File: src/rtl/pipe_wb.sv
// pipe_wb: MIPS-style write-back stage register with HI/LO and optional retire counter
// Ports: clk, rst (async, active-low); mem_* = MEM-stage instruction fields and
// hold (freeze WB register); rf_wdata/rf_waddr/rf_wena = regfile write port;
// hi/lo = architectural HI/LO. Define WB_RETIRE_CNT_EN to add retire_cnt.
module pipe_wb (
  input  logic        clk,
  input  logic        rst,
  input  logic        mem_valid,
  input  logic        hold,
  input  logic [31:0] mem_pc4,
  input  logic [31:0] mem_alu_out,
  input  logic [31:0] mem_dmem_out,
  input  logic [4:0]  mem_rf_waddr,
  input  logic        mem_rf_wena,
  input  logic [2:0]  mem_rf_mux_sel,
  input  logic [1:0]  mem_load_size,
  input  logic        mem_load_sign,
  input  logic        mem_hi_wena,
  input  logic        mem_lo_wena,
  input  logic [31:0] mem_hi_wdata,
  input  logic [31:0] mem_lo_wdata,
  output logic [31:0] rf_wdata,
  output logic [4:0]  rf_waddr,
  output logic        rf_wena,
  output logic [31:0] hi,
  output logic [31:0] lo
`ifdef WB_RETIRE_CNT_EN
  ,
  output logic [31:0] retire_cnt
`endif
);
  logic        wb_valid, wb_wena, wb_sign, wb_hi_wena, wb_lo_wena;
  logic [31:0] wb_pc4, wb_alu, wb_dmem, wb_hi_wdata, wb_lo_wdata;
  logic [4:0]  wb_waddr;
  logic [2:0]  wb_sel;
  logic [1:0]  wb_size;
  logic [31:0] lane_word, load_data;
  logic [7:0]  lane_byte;
  logic [15:0] lane_half;

  always_ff @(posedge clk or negedge rst)
    if (!rst) begin
      wb_valid    <= 1'b0;
      wb_pc4      <= '0;
      wb_alu      <= '0;
      wb_dmem     <= '0;
      wb_waddr    <= '0;
      wb_wena     <= 1'b0;
      wb_sel      <= '0;
      wb_size     <= '0;
      wb_sign     <= 1'b0;
      wb_hi_wena  <= 1'b0;
      wb_lo_wena  <= 1'b0;
      wb_hi_wdata <= '0;
      wb_lo_wdata <= '0;
    end else if (!hold) begin
      wb_valid    <= mem_valid;
      wb_pc4      <= mem_pc4;
      wb_alu      <= mem_alu_out;
      wb_dmem     <= mem_dmem_out;
      wb_waddr    <= mem_rf_waddr;
      wb_wena     <= mem_rf_wena;
      wb_sel      <= mem_rf_mux_sel;
      wb_size     <= mem_load_size;
      wb_sign     <= mem_load_sign;
      wb_hi_wena  <= mem_hi_wena;
      wb_lo_wena  <= mem_lo_wena;
      wb_hi_wdata <= mem_hi_wdata;
      wb_lo_wdata <= mem_lo_wdata;
    end

  // HI/LO rewrite every edge the instruction sits in WB, so a held write is idempotent
  always_ff @(posedge clk or negedge rst)
    if (!rst) begin
      hi <= '0;
      lo <= '0;
    end else begin
      if (wb_valid && wb_hi_wena) hi <= wb_hi_wdata;
      if (wb_valid && wb_lo_wena) lo <= wb_lo_wdata;
    end

`ifdef WB_RETIRE_CNT_EN
  // An instruction retires at the edge where WB takes new contents
  always_ff @(posedge clk or negedge rst)
    if (!rst) retire_cnt <= '0;
    else if (!hold && wb_valid) retire_cnt <= retire_cnt + 32'd1;
`endif

  // Little-endian lane extraction
  always_comb begin
    lane_word = wb_dmem >> {wb_alu[1:0], 3'b000};
    lane_byte = lane_word[7:0];
    lane_half = wb_alu[1] ? wb_dmem[31:16] : wb_dmem[15:0];
    load_data = wb_size == 2'b10 ? {{24{wb_sign & lane_byte[7]}}, lane_byte} :
                wb_size == 2'b01 ? {{16{wb_sign & lane_half[15]}}, lane_half} : wb_dmem;
  end

  assign rf_waddr = wb_waddr;
  assign rf_wena  = wb_valid && wb_wena && (wb_waddr != 5'd0);
  assign rf_wdata = wb_sel == 3'd1 ? wb_pc4 :
                    wb_sel == 3'd2 ? hi :
                    wb_sel == 3'd3 ? lo :
                    wb_sel == 3'd4 ? load_data :
                    wb_sel == 3'd5 ? wb_alu : 32'd0;
endmodule
File: config.mk
export PLATFORM = asap7
export DESIGN_NAME = pipe_wb
export DESIGN_NICKNAME = d
export VERILOG_FILES = /design/src/rtl/pipe_wb.sv
export SDC_FILE = /design/constraint.sdc
export NUM_CORES = 1
export LEC_CHECK = 0
export BUFFER_PORTS_ARGS = -buffer_cell BUFx2_ASAP7_75t_R
export CAP_MARGIN = 20
export CORE_MARGIN = 1
export CORE_UTILIZATION = 57
export CORNER = TC
export CTS_BUF_LIST = BUFx8_ASAP7_75t_R
export CTS_CLUSTER_DIAMETER = 10
export DETAILED_ROUTE_END_ITERATION = 10
export PLACE_DENSITY = 0.83
export SLEW_MARGIN = 15
export SYNTH_ARGS = -nofsm -noshare
export SYNTH_HDL_FRONTEND = slang
export SYNTH_SLANG_ARGS = --single-unit
File: constraint.sdc
# times in ps, capacitances in fF
create_clock -name clk -period 390 [get_ports clk]
set_clock_uncertainty 15 [all_clocks]
set_input_delay 58.5 -clock clk [delete_from_list [all_inputs] [get_ports clk]]
set_output_delay 58.5 -clock clk [all_outputs]
set_load 0.5 [all_outputs]
==> results.md, run 1 <==
* Height of the die at about 19 um
* Via count at ~15000
* Kind of end point of the critical path: output pin
* Crit-path max FO at 8
* Internal reg-to-reg setup slack at 107 ps
* Mean instance size in the synthesized netlist at between 0.15 and 0.2 um2
* Starting Density at 0.579
* Commonest non-fill, non-tap cells in the layout: 598 x BUFx2, 239 x DFFASRHQNx1, 239 x TIEHIx1
* Die Span X at 19.5 um
* Flop and latch count out of synthesis at 239
* Endpoints failing setup at 32
* Post-synthesis xor/xnor area fraction at 0
* WP data arrival at 365 ps
* Cell area after technology mapping at about 170 um2
* Clk slew on worst S/H paths at approximately 15 ps
* Area fraction in and, or, nand and nor cells after synthesis at 0.192
* Port Buffer Count at 279
* Setup repair after global routing missed its margin: true
* Root buffer cell: BUFx8
* Critical Path Start Type: flop
* Sinks on the clock net at ~240
* Total iterations of the first detailed-routing run at 4
* Wire length of the first global-routing pass at 7890 um
* Ordered list of cells on the worst path: BUFx6f -> NOR2x2 -> AO21x2 -> AO32x1 -> OA21x2 -> OR4x1 -> BUFx3
* Total number of H-tree levels at 1
* Arithmetic-cell share of the synthesized area counting full adders, half adders and majority gates at 0
* Placed wire-length estimate after detailed placement at roughly 3500 um
* Num CTS Buffers at 29
* Max Cap Viol at 0
* Antenna fix cells at 0
* Largest vdd supply drop at 3220 uV
* Vias per inst at ~7.0
* Placed inst area at 207 um2
* Slack of the critical path at -48.8 ps
* Total number of nets in the final design at approximately 2200
* Cell Pwr Density at 8050 nW/um2
* Final ANT Viol Nets at 0
* Crit path launch: wb_alu[1]
* Count of standard-cell rows at between 60 and 70
* Logic depth of the worst setup path including buffers at 7
* Outcome: complete, but fails checks
* Buf+Inv Stages, Crit Path at 2
* Fraction of layout cells with a size suffix above 1 at 0.441
* Max-Slew Margin vs Limit at 0.387
* Final routed DRC violation total at 0
* Total Wirelength at 5270 um
* Most common cell after layout, fill and taps aside: BUFx2
* Main combinational cell family by area after synthesis: compound AO/OA/AOI/OAI gates
* Clock latency at the later pin of the worst-skew pair at between 80 and 90 ps
* Number of hold violations in the final report at 0
* Total non-filler cell area in the finished layout at 244 um2
* Leakage dissipation at 171 nW
* Total Routing Usage GR at 0.166
* Area of the die at roughly 380 um2
* TritonCTS clock tree: done
* Worst R2R Start: wb_valid
* Yosys warns at 1
* Num ports at 280
* P&R area growth vs syn at 39.8%
* Number of standard cells in the final layout excluding fillers at 2159
* Largest incremental delay on the critical path at ~63 ps
* Maximum achievable frequency at between 2000 and 2500 MHz
* Shortest period the worst path allows at 439 ps
* Iter 0 DRT Violations at between 300 and 400
* Maximum number of pins on one net before global-route repair at 65
* Crit path to: rf_wdata[16]
* Core Box Area at approximately 300 um2
* Worst reg2reg path endpoint: lo[10]
* Pins over their slew limit at 0
* Final Wtd Congestion at between 0.6 and 0.7
* Slowest cell on the critical path: DFFASRHQNx1
* Leftover overflow at the end of global routing at 0
* Worst Reg2Reg Path Length in Cells at 4
* Count of different cell masters after synthesis at 29
* Violations in the final reports: setup timing
* Worst EP required at 317 ps
* Period utilisation layout at 1.13
* Critical path's top delay family: compound AO/OA/AOI/OAI gates
* Type of the worst setup path: reg -> out
* Worst slew pin tran at a little under 200 ps
* Min-delay worst type: in -> reg
* Sequential cell area fraction in the yosys report at 0.519
* Wirelength per Cell at approximately 2.4 um
* Max clock buf depth at 3
* Compound-cell area share of the yosys netlist at 0.229
* Number of instances in the placed design at roughly 1700
* Cell count after synthesis at about 1100
* Vias in the first global route at approximately 14000
==> metal layers <==
layer | GRT usage | vias to the layer above | wire, um
M2 | 0.358 | 8079 | 1500
M7 | 0.00147 | - | 1
M6 | 0 | 4 | 0
M1 | - | 5289 | -
M4 | 0.0616 | 250 | 867
M5 | 0.0583 | 6 | 308
M3 | 0.338 | 1580 | 2590
==> worst min path at each step <==
stage | from | endpoint | cells after the start | slack, ps
finish | mem_alu_out[3] | wb_alu[3] | 4 | 3
global route | mem_alu_out[3] | wb_alu[3] | 4 | 0.9
CTS | mem_load_size[1] | wb_size[1] | 3 | 0.6
detailed placement | wb_wena | wb_wena | 1 | 41
global placement | wb_pc4[12] | wb_pc4[12] | 1 | 40
floorplan | rst | hi[0] | 0 | 22
==> area by class of cell <==
class | instances | area, um2
fill | 1205 | 57.4
clock inverter | 15 | 0.729
tap | 128 | 3.73
multi-input combinational | 713 | 73.8
sequential | 239 | 90.6
inverter | 96 | 4.27
tie | 239 | 10.5
timing repair buffer | 695 | 54.4
clock buffer | 34 | 5.95
==> stage by stage <==
| stage | utilization | hold slack (ps) | power (mW) | TNS (ps) | worst slack [ps] |
|---|---|---|---|---|---|
| after global routing | 0.809 | 0.932 | 2.01 | -1532 | -56.8 |
| final | 0.809 | 3.44 | 1.96 | -1324 | -48.8 |
| after detailed placement | 0.688 | 40.6 | 1.31 | 0 | 27.2 |
| after CTS | 0.807 | 0.575 | 1.94 | -1195 | -50.5 |
| after floorplan | - | 22.3 | 1.11 | 0 | 72.2 |
| after global placement | 0.688 | 40.2 | 1.31 | 0 | 35.8 |
==> cells in the mapped netlist <==
library cell  count  area [um2]
TIEHIx1           1      0.0437
INVx1            96        4.20
AOI21x1           1       0.117
AND3x1           24        2.10
OA22x2           23        3.35
AOI221x1          1       0.204
DFFASRHQNx1     239        90.6
OAI22x1          34        4.96
OR4x1            23        2.35
NAND3x1           7        1.12
OA211x2          16        1.87
NAND2x1         230        20.1
BUFx2            68        4.96
AND2x2           32        2.80
AO21x1           30        2.62
AND4x1            2       0.204
NOR2x1           20        1.75
AO32x1            1       0.117
OA21x2           73        7.45
AOI211x1          7        1.22
BUFx6f            3       0.437
OR3x1            23        2.01
OAI21x1         153        17.8
OR2x2             7       0.612
BUFx3             9       0.787
AND5x1            1       0.117
AO21x2            1       0.102
AOI22x1           1       0.146
NOR2x2            2       0.292
==> power by group <==
| part | switching [mW] | total (mW) | internal, mW | leakage (nW) |
|---|---|---|---|---|
| Clock | 0.260 | 0.561 | 0.301 | 8.63 |
| Sequential | 0.100 | 0.822 | 0.722 | 42.3 |
| Combinational | 0.279 | 0.581 | 0.303 | 120 |
| Total | 0.638 | 1.96 | 1.33 | 171 |
==> logic make-up after synthesis <==
logic type             after synthesis
and+or+nand+nor                    371
DFF                                239
AOI/OAI and AO/OA                  341
buffers and inverters              176
other                                1
==> registers in the layout (all words and copies together), names as in the netlist <==
signal       count
wb_valid         1
rf_waddr         5
hi              32
wb_hi_wena       1
wb_wena          1
lo              32
wb_dmem         32
wb_sign          1
wb_size          2
wb_hi_wdata     32
wb_sel           3
wb_lo_wdata     32
wb_lo_wena       1
wb_alu          32
wb_pc4          32
==> what timing repair did <==
item,in CTS,in global routing
hold endpoints to repair,238,3
endpoints found under the setup margin,32,32
pin swaps,36,24
cloned,6,2
setup buffers,17,4
hold buffers,350,2
==> worst min-delay path: stages <==
cell and delay [ps]:
BUFx2 15, BUFx2 17, NAND2x1 14, OAI21x1 10
Note: power is estimated with default switching activity, not from simulation.
==> run 2: changes to the inputs <==
--- a/config.mk
+++ b/config.mk
@@ -13,7 +13,7 @@
 export CTS_BUF_LIST = BUFx8_ASAP7_75t_R
 export CTS_CLUSTER_DIAMETER = 10
 export DETAILED_ROUTE_END_ITERATION = 10
-export PLACE_DENSITY = 0.83
+export PLACE_DENSITY_LB_ADDON = 0.25
 export SLEW_MARGIN = 15
 export SYNTH_ARGS = -nofsm -noshare
 export SYNTH_HDL_FRONTEND = slang
==> run 2 against run 1 <==
The flow still finishes with violations (setup timing). Sequential cell count unchanged. Final cell count increased by 0.42%. Die area unchanged. Via count increased by 0.26%. Wire length decreased by 1.3%. Clock power increased by 10%. Non-clock buffer count increased by 7. Sequential power about the same. Setup slack improved by 5.1 ps. Sequential share of layout area decreased by 0.42 points. Critical path type unchanged. Critical endpoint is now rf_wdata[20]. Largest cell class unchanged. Largest power group unchanged. Highest routed layer unchanged.
==> results.md, run 2 (synthesis results as in run 1) <==
* Total number of nets in the final design at 2198 (was 2191)
* Area of the die at 380 um2 (unchanged)
* Die Span X at 19.5 um (unchanged)
* Total Routing Usage GR at 0.163 (was 0.166)
* Vias in the first global route at 14200 (was 14100)
* Shortest period the worst path allows at 434 ps (was 439 ps)
* Multi-input combinational cell area at 74.2 um2 (was 73.8 um2)
* Number of hold violations in the final report at 0 (unchanged)
* Max Cap Viol at 0 (unchanged)
* Cell Pwr Density at 8220 nW/um2 (was 8050 nW/um2)
* Sinks on the clock net at 239 (unchanged)
* Power share of the clock group at 0.305 (was 0.286)
* TritonCTS clock tree: done (unchanged)
* Crit-path max FO at 8 (unchanged)
* Core Box Area at 301 um2 (unchanged)
* Pins over their slew limit at 0 (unchanged)
* Type of the worst setup path: reg -> out (unchanged)
* Final ANT Viol Nets at 0 (unchanged)
* Wire length of the first global-routing pass at 7770 um (was 7890 um)
* Wirelength per Cell at 2.40 um (was 2.44 um)
* Slack of the critical path at -43.7 ps (was -48.8 ps)
* Min-delay worst type: in -> reg (unchanged)
* P&R area growth vs syn at 41.4% (was 39.8%)
* Leftover overflow at the end of global routing at 0 (unchanged)
* Outcome: complete, but fails checks (unchanged)
* Total iterations of the first detailed-routing run at 4 (unchanged)
* WP data arrival at 360 ps (was 365 ps)
* Via count at 15200 (about the same)
* Total number of H-tree levels at 1 (unchanged)
* Min Hold Slack at 5.35 ps (was 3.44 ps)
* Starting Density at 0.579 (unchanged)
* Maximum number of pins on one net before global-route repair at 77 (was 65)
* Clk slew on worst S/H paths at 14 ps (was 15 ps)
* Number of instances in the placed design at 1727 (was 1730)
* Switching power summed over all nets at 0.640 mW (was 0.638 mW)
* M4 WL post-DR at 796 um (was 867 um)
* Worst slew pin tran at 161 ps (was 196 ps)
* Total Wirelength at 5200 um (was 5270 um)
* Number of standard cells in the final layout excluding fillers at 2168 (was 2159)
* Iter 0 DRT Violations at 394 (was 340)
* Slowest cell on the critical path: DFFASRHQNx1 (unchanged)
* Commonest non-fill, non-tap cells in the layout: 597 x BUFx2, 239 x DFFASRHQNx1, 239 x TIEHIx1 (was 598 x BUFx2, 239 x DFFASRHQNx1, 239 x TIEHIx1)
* DRT M2 WL at 1510 um (was 1500 um)
* Ordered list of cells on the worst path: BUFx6f -> NOR2x2 -> AO21x2 -> AO32x1 -> OA21x2 -> OR4x1 -> BUFx3 (unchanged)
* Max-Slew Margin vs Limit at 0.497 (was 0.387)
* Clock latency at the later pin of the worst-skew pair at 85 ps (was 84 ps)
* Total Power at 2.03 mW (was 1.96 mW)
* Switching Share at 0.316 (was 0.325)
* Worst EP required at 317 ps (about the same)
* Num ports at 280 (unchanged)
* Num CTS Buffers at 29 (unchanged)
* Maximum achievable frequency at 2310 MHz (was 2280 MHz)
* Height of the die at 19.5 um (unchanged)
* Critical Path Start Type: flop (unchanged)
* Kind of end point of the critical path: output pin (unchanged)
* Vias per inst at 7.03 (was 7.04)
* Fraction of layout cells with a size suffix above 1 at 0.449 (was 0.441)
* Leakage dissipation at 176 nW (was 171 nW)
* Internal power at 1.39 mW (was 1.33 mW)
* Fill count at 1195 (was 1205)
* Register cell area after layout at 90.6 um2 (unchanged)
* Largest vdd supply drop at 3560 uV (was 3220 uV)
* Share of total power in combinational logic at 0.289 (was 0.296)
* Final Wtd Congestion at 0.631 (about the same)
* WL M3 at 2620 um (was 2590 um)
* Violations in the final reports: setup timing (unchanged)
* Antenna fix cells at 0 (unchanged)
* Count of standard-cell rows at 64 (unchanged)
* Endpoints failing setup at 32 (unchanged)
* Largest incremental delay on the critical path at 64 ps (was 63 ps)
* Max clock buf depth at 3 (unchanged)
* Period utilisation layout at 1.11 (was 1.13)
* Port Buffer Count at 279 (unchanged)
* Final routed DRC violation total at 0 (unchanged)
* Internal reg-to-reg setup slack at 93 ps (was 107 ps)
* Placed wire-length estimate after detailed placement at 3470 um (was 3460 um)
* Root buffer cell: BUFx8 (unchanged)
* Sequential share of power at 0.406 (was 0.418)
* Setup repair after global routing missed its margin: true (unchanged)
* Most common cell after layout, fill and taps aside: BUFx2 (unchanged)
* Fin Setup TNS at -1038 ps (was -1324 ps)
[run 2: per-layer routing]
layer	track usage	up-vias	part of all wire
M1	-	5305	-
M2	0.350	8182	0.29
M3	0.339	1518	0.50
M4	0.0555	232	0.15
M5	0.0509	6	0.049
M6	0.000330	4	0.00058
M7	0.00338	-	0.0023
[run 2: worst max-delay path: cells and delay by family (launching register included)]
kind | cells | cell delay, ps
AOI/OAI and AO/OA | 3 | 112
buffers and inverters | 2 | 45
DFF | 1 | 64
and+or+nand+nor | 2 | 52
[run 2: layout make-up]
type	count	share of cell area
timing repair buffer	702	0.226
inverter	96	0.0174
clock buffer	41	0.0291
sequential	239	0.367
clock inverter	10	0.00195
multi-input combinational	713	0.301
tap	128	0.0151
tie	239	0.0424
[run 2: repair_timing]
item	CTS	global route
pin swaps	29	23
hold endpoints to repair	229	1
setup endpoints to repair	32	32
setup buffers	26	5
gates resized for setup	66	10
gates cloned	8	0
hold buffers	350	1
[run 2: power groups by stage]
stage / sequential [mW] / combinational [mW] / clock [mW]
after CTS: 0.821 / 0.571 / 0.613
final: 0.824 / 0.586 / 0.618
after detailed placement: 0.833 / 0.481 / 0
after floorplan: 0.804 / 0.310 / 0
after global placement: 0.832 / 0.477 / 0
after global routing: 0.827 / 0.610 / 0.638
[run 2: stage by stage]
stage	instance area, um2	setup WS [ps]	util
5_1_grt	247	-49.2	0.819
2_1_floorplan	185	72.2	-
4_1_cts	246	-38.2	0.815
6_report	247	-43.7	0.819
3_5_place_dp	207	23.6	0.688
3_3_place_gp	207	30.1	0.688
[run 2: path summary, 6_finish.rpt]
path | start | to | depth (start not counted)
max | wb_alu[1] | rf_wdata[20] | 7
min | mem_load_size[0] | wb_size[0] | 3
max reg2reg | wb_valid | lo[10] | 4
min reg2reg | wb_pc4[11] | wb_pc4[11] | 1
max in group asynchronous | rst | wb_lo_wdata[10] | 5
min in group asynchronous | rst | wb_dmem[29] | 4
==> run 3: changes to the inputs <==
--- a/config.mk
+++ b/config.mk
@@ -7,6 +7,7 @@
 export LEC_CHECK = 0
 export BUFFER_PORTS_ARGS = -buffer_cell BUFx2_ASAP7_75t_R
 export CAP_MARGIN = 20
+export CORE_ASPECT_RATIO = 0.5
 export CORE_MARGIN = 1
 export CORE_UTILIZATION = 57
 export CORNER = TC
==> run 3 against run 2 <==
The run still ends with setup timing unresolved. Via count rose by 0.30%. Total power fell by 5.0%. Final area fell by 1.4%. Sequential power fell by 0.6%. Critical path type unchanged.
==> results.md, run 3 (synthesis results as in run 1) <==
* WP data arrival at 364 ps (was 360 ps)
* Root buffer cell: BUFx8 (unchanged)
* Iter 0 DRT Violations at 446 (was 394)
* Crit path launch: wb_alu[1] (unchanged)
* Via count at 15300 (was 15200)
* Worst EP required at 317 ps (about the same)
* Total Power at 1.93 mW (was 2.03 mW)
* WL M3 at 2410 um (was 2620 um)
* Fraction of layout cells with a size suffix above 1 at 0.445 (was 0.449)
* Period utilisation layout at 1.12 (was 1.11)
* Num ports at 280 (unchanged)
* Leakage dissipation at 172 nW (was 176 nW)
* Worst R2R Start: wb_valid (unchanged)
* Count of standard-cell rows at 45 (was 64)
* Total number of H-tree levels at 1 (unchanged)
* Outcome: complete, but fails checks (unchanged)
* Total non-filler cell area in the finished layout at 243 um2 (was 247 um2)
* Largest incremental delay on the critical path at 65 ps (was 64 ps)
* Violations in the final reports: setup timing (unchanged)
* Placed inst area at 206 um2 (was 207 um2)
* Clk slew on worst S/H paths at 19 ps (was 14 ps)
* Share of total power in combinational logic at 0.306 (was 0.289)
* TritonCTS clock tree: done (unchanged)
* Clock latency at the later pin of the worst-skew pair at 87 ps (was 85 ps)
* Kind of end point of the critical path: output pin (unchanged)
* Area of the die at 384 um2 (was 380 um2)
* Number of hold violations in the final report at 0 (unchanged)
* DRT M2 WL at 1470 um (was 1510 um)
* Port Buffer Count at 279 (unchanged)
* Crit-path max FO at 8 (unchanged)
* M4 WL post-DR at 981 um (was 796 um)
* Largest vdd supply drop at 2690 uV (was 3560 uV)
* Type of the worst setup path: reg -> out (unchanged)
* Most common cell after layout, fill and taps aside: BUFx2 (unchanged)
* Power share of the clock group at 0.269 (was 0.305)
* Wire length of the first global-routing pass at 7850 um (was 7770 um)
* Cell Pwr Density at 7920 nW/um2 (was 8220 nW/um2)
* Vias in the first global route at 14300 (was 14200)
* Leftover overflow at the end of global routing at 0 (unchanged)
* Die Span X at 26.7 um (was 19.5 um)
* Core Box Area at 300 um2 (was 301 um2)
* Slowest cell on the critical path: DFFASRHQNx1 (unchanged)
* Sinks on the clock net at 239 (unchanged)
* P&R area growth vs syn at 39.4% (was 41.4%)
* Antenna fix cells at 0 (unchanged)
* Fin Setup TNS at -1260 ps (was -1038 ps)
* Pins over their slew limit at 0 (unchanged)
* Maximum achievable frequency at 2280 MHz (was 2310 MHz)
* Switching power summed over all nets at 0.647 mW (was 0.640 mW)
* Max-Slew Margin vs Limit at 0.263 (was 0.497)
* Internal power at 1.28 mW (was 1.39 mW)
* Min-delay worst type: in -> reg (unchanged)
* Wirelength per Cell at 2.47 um (was 2.40 um)
* HP Start: mem_dmem_out[4] (was mem_load_size[0])
* Num CTS Buffers at 26 (was 29)
* Slack of the critical path at -47.8 ps (was -43.7 ps)
* Critical Path Start Type: flop (unchanged)
* Starting Density at 0.582 (was 0.579)
* Shortest period the worst path allows at 438 ps (was 434 ps)
* Min Hold Slack at 7.93 ps (was 5.35 ps)
* Worst slack, placed at 29.5 ps (was 23.6 ps)
* Switching Share at 0.336 (was 0.316)
* Final routed DRC violation total at 0 (unchanged)
* Total Routing Usage GR at 0.164 (was 0.163)
* Endpoints failing setup at 32 (unchanged)
* Final ANT Viol Nets at 0 (unchanged)
* Worst slew pin tran at 236 ps (was 161 ps)
* Max Cap Viol at 0 (unchanged)
* Height of the die at 14.4 um (was 19.5 um)
* Setup repair after global routing missed its margin: true (unchanged)
* Ordered list of cells on the worst path: BUFx6f -> NOR2x2 -> AO21x2 -> AO32x1 -> OA21x2 -> OR4x1 -> BUFx3 (unchanged)
* Sequential share of power at 0.425 (was 0.406)
* Total Wirelength at 5250 um (was 5200 um)
* Maximum number of pins on one net before global-route repair at 77 (unchanged)
* Total number of nets in the final design at 2197 (was 2198)
* Vias per inst at 7.19 (was 7.03)
* Total iterations of the first detailed-routing run at 4 (unchanged)
* Final Wtd Congestion at 0.671 (was 0.631)
* Commonest non-fill, non-tap cells in the layout: 599 x BUFx2, 239 x DFFASRHQNx1, 239 x TIEHIx1 (was 597 x BUFx2, 239 x DFFASRHQNx1, 239 x TIEHIx1)
* Max clock buf depth at 3 (unchanged)
* Placed wire-length estimate after detailed placement at 3580 um (was 3470 um)
## run 3: changes by cell type in the layout (fill, tap and decap cells not counted), moves of 2 or more
cell / previous run / this run
NAND2x1: 222 / 224
BUFx2: 597 / 599
BUFx6f: 25 / 23
INVx2: 5 / 7
BUFx12f: 4 / 2
BUFx3: 66 / 70
INVx1: 99 / 105
BUFx8: 41 / 28
## run 3: through the flow
| stage | cells | utilization |
|---|---|---|
| floorplan | 1366 | - |
| global placement | 1687 | 0.686 |
| detailed placement | 1687 | 0.686 |
| CTS | 2124 | 0.810 |
| global route | 2128 | 0.811 |
| finish | 2128 | 0.811 |
## run 3: path summary, 6_finish.rpt
path	slack, ps	end	depth (start not counted)
setup / recovery	-48	rf_wdata[22]	7
hold reg to reg	40	wb_pc4[14]	1
setup reg to reg	84	hi[25]	4
hold / removal	8	wb_dmem[4]	5
max in group asynchronous	253	wb_pc4[21]	4
min in group asynchronous	17	wb_alu[3]	4
## run 3: power by group through the flow
| stage | logic (mW) | registers, mW | clock network [mW] |
|---|---|---|---|
| 2_1_floorplan | 0.310 | 0.804 | 0 |
| 3_5_place_dp | 0.486 | 0.828 | 0 |
| 5_1_grt | 0.612 | 0.822 | 0.539 |
| 3_3_place_gp | 0.483 | 0.827 | 0 |
| 4_1_cts | 0.577 | 0.815 | 0.512 |
| 6_report | 0.589 | 0.819 | 0.518 |
## run 3: layer usage
layer | part of all wire | vias up | GRT usage
M1 | - | 5303 | -
M2 | 0.28 | 7994 | 0.351
M3 | 0.46 | 1633 | 0.309
M4 | 0.19 | 357 | 0.0868
M5 | 0.073 | 6 | 0.0672
M6 | 0.00057 | 0 | 0
M7 | 0 | - | 0
## run 3: timing repair
action	CTS	global route
pin swaps	37	26
setup buffers	29	3
cloned	9	1
hold endpoints to repair	222	2
setup endpoints to repair	32	32
hold buffers	352	1
resized for setup	70	7
## run 3: critical path, delay by kind of cell (launching register included)
| family | cells | cell delay, ps |
|---|---|---|
| AND/OR/NAND/NOR | 2 | 54 |
| AO/OA/AOI/OAI | 3 | 109 |
| buffers and inverters | 2 | 46 |
| flip-flops | 1 | 65 |
## run 3: cell type report
cell class                      instances  area (um2)
Timing Repair Buffer                  703        55.0
Fill cell                            1225        56.5
Clock buffer                           28        4.90
Clock inverter                         19        1.21
Multi-Input combinational cell        714        74.2
Inverter                               96        4.29
Tap cell                               90        2.62
Tie cell                              239        10.5
Sequential cell                       239        90.6
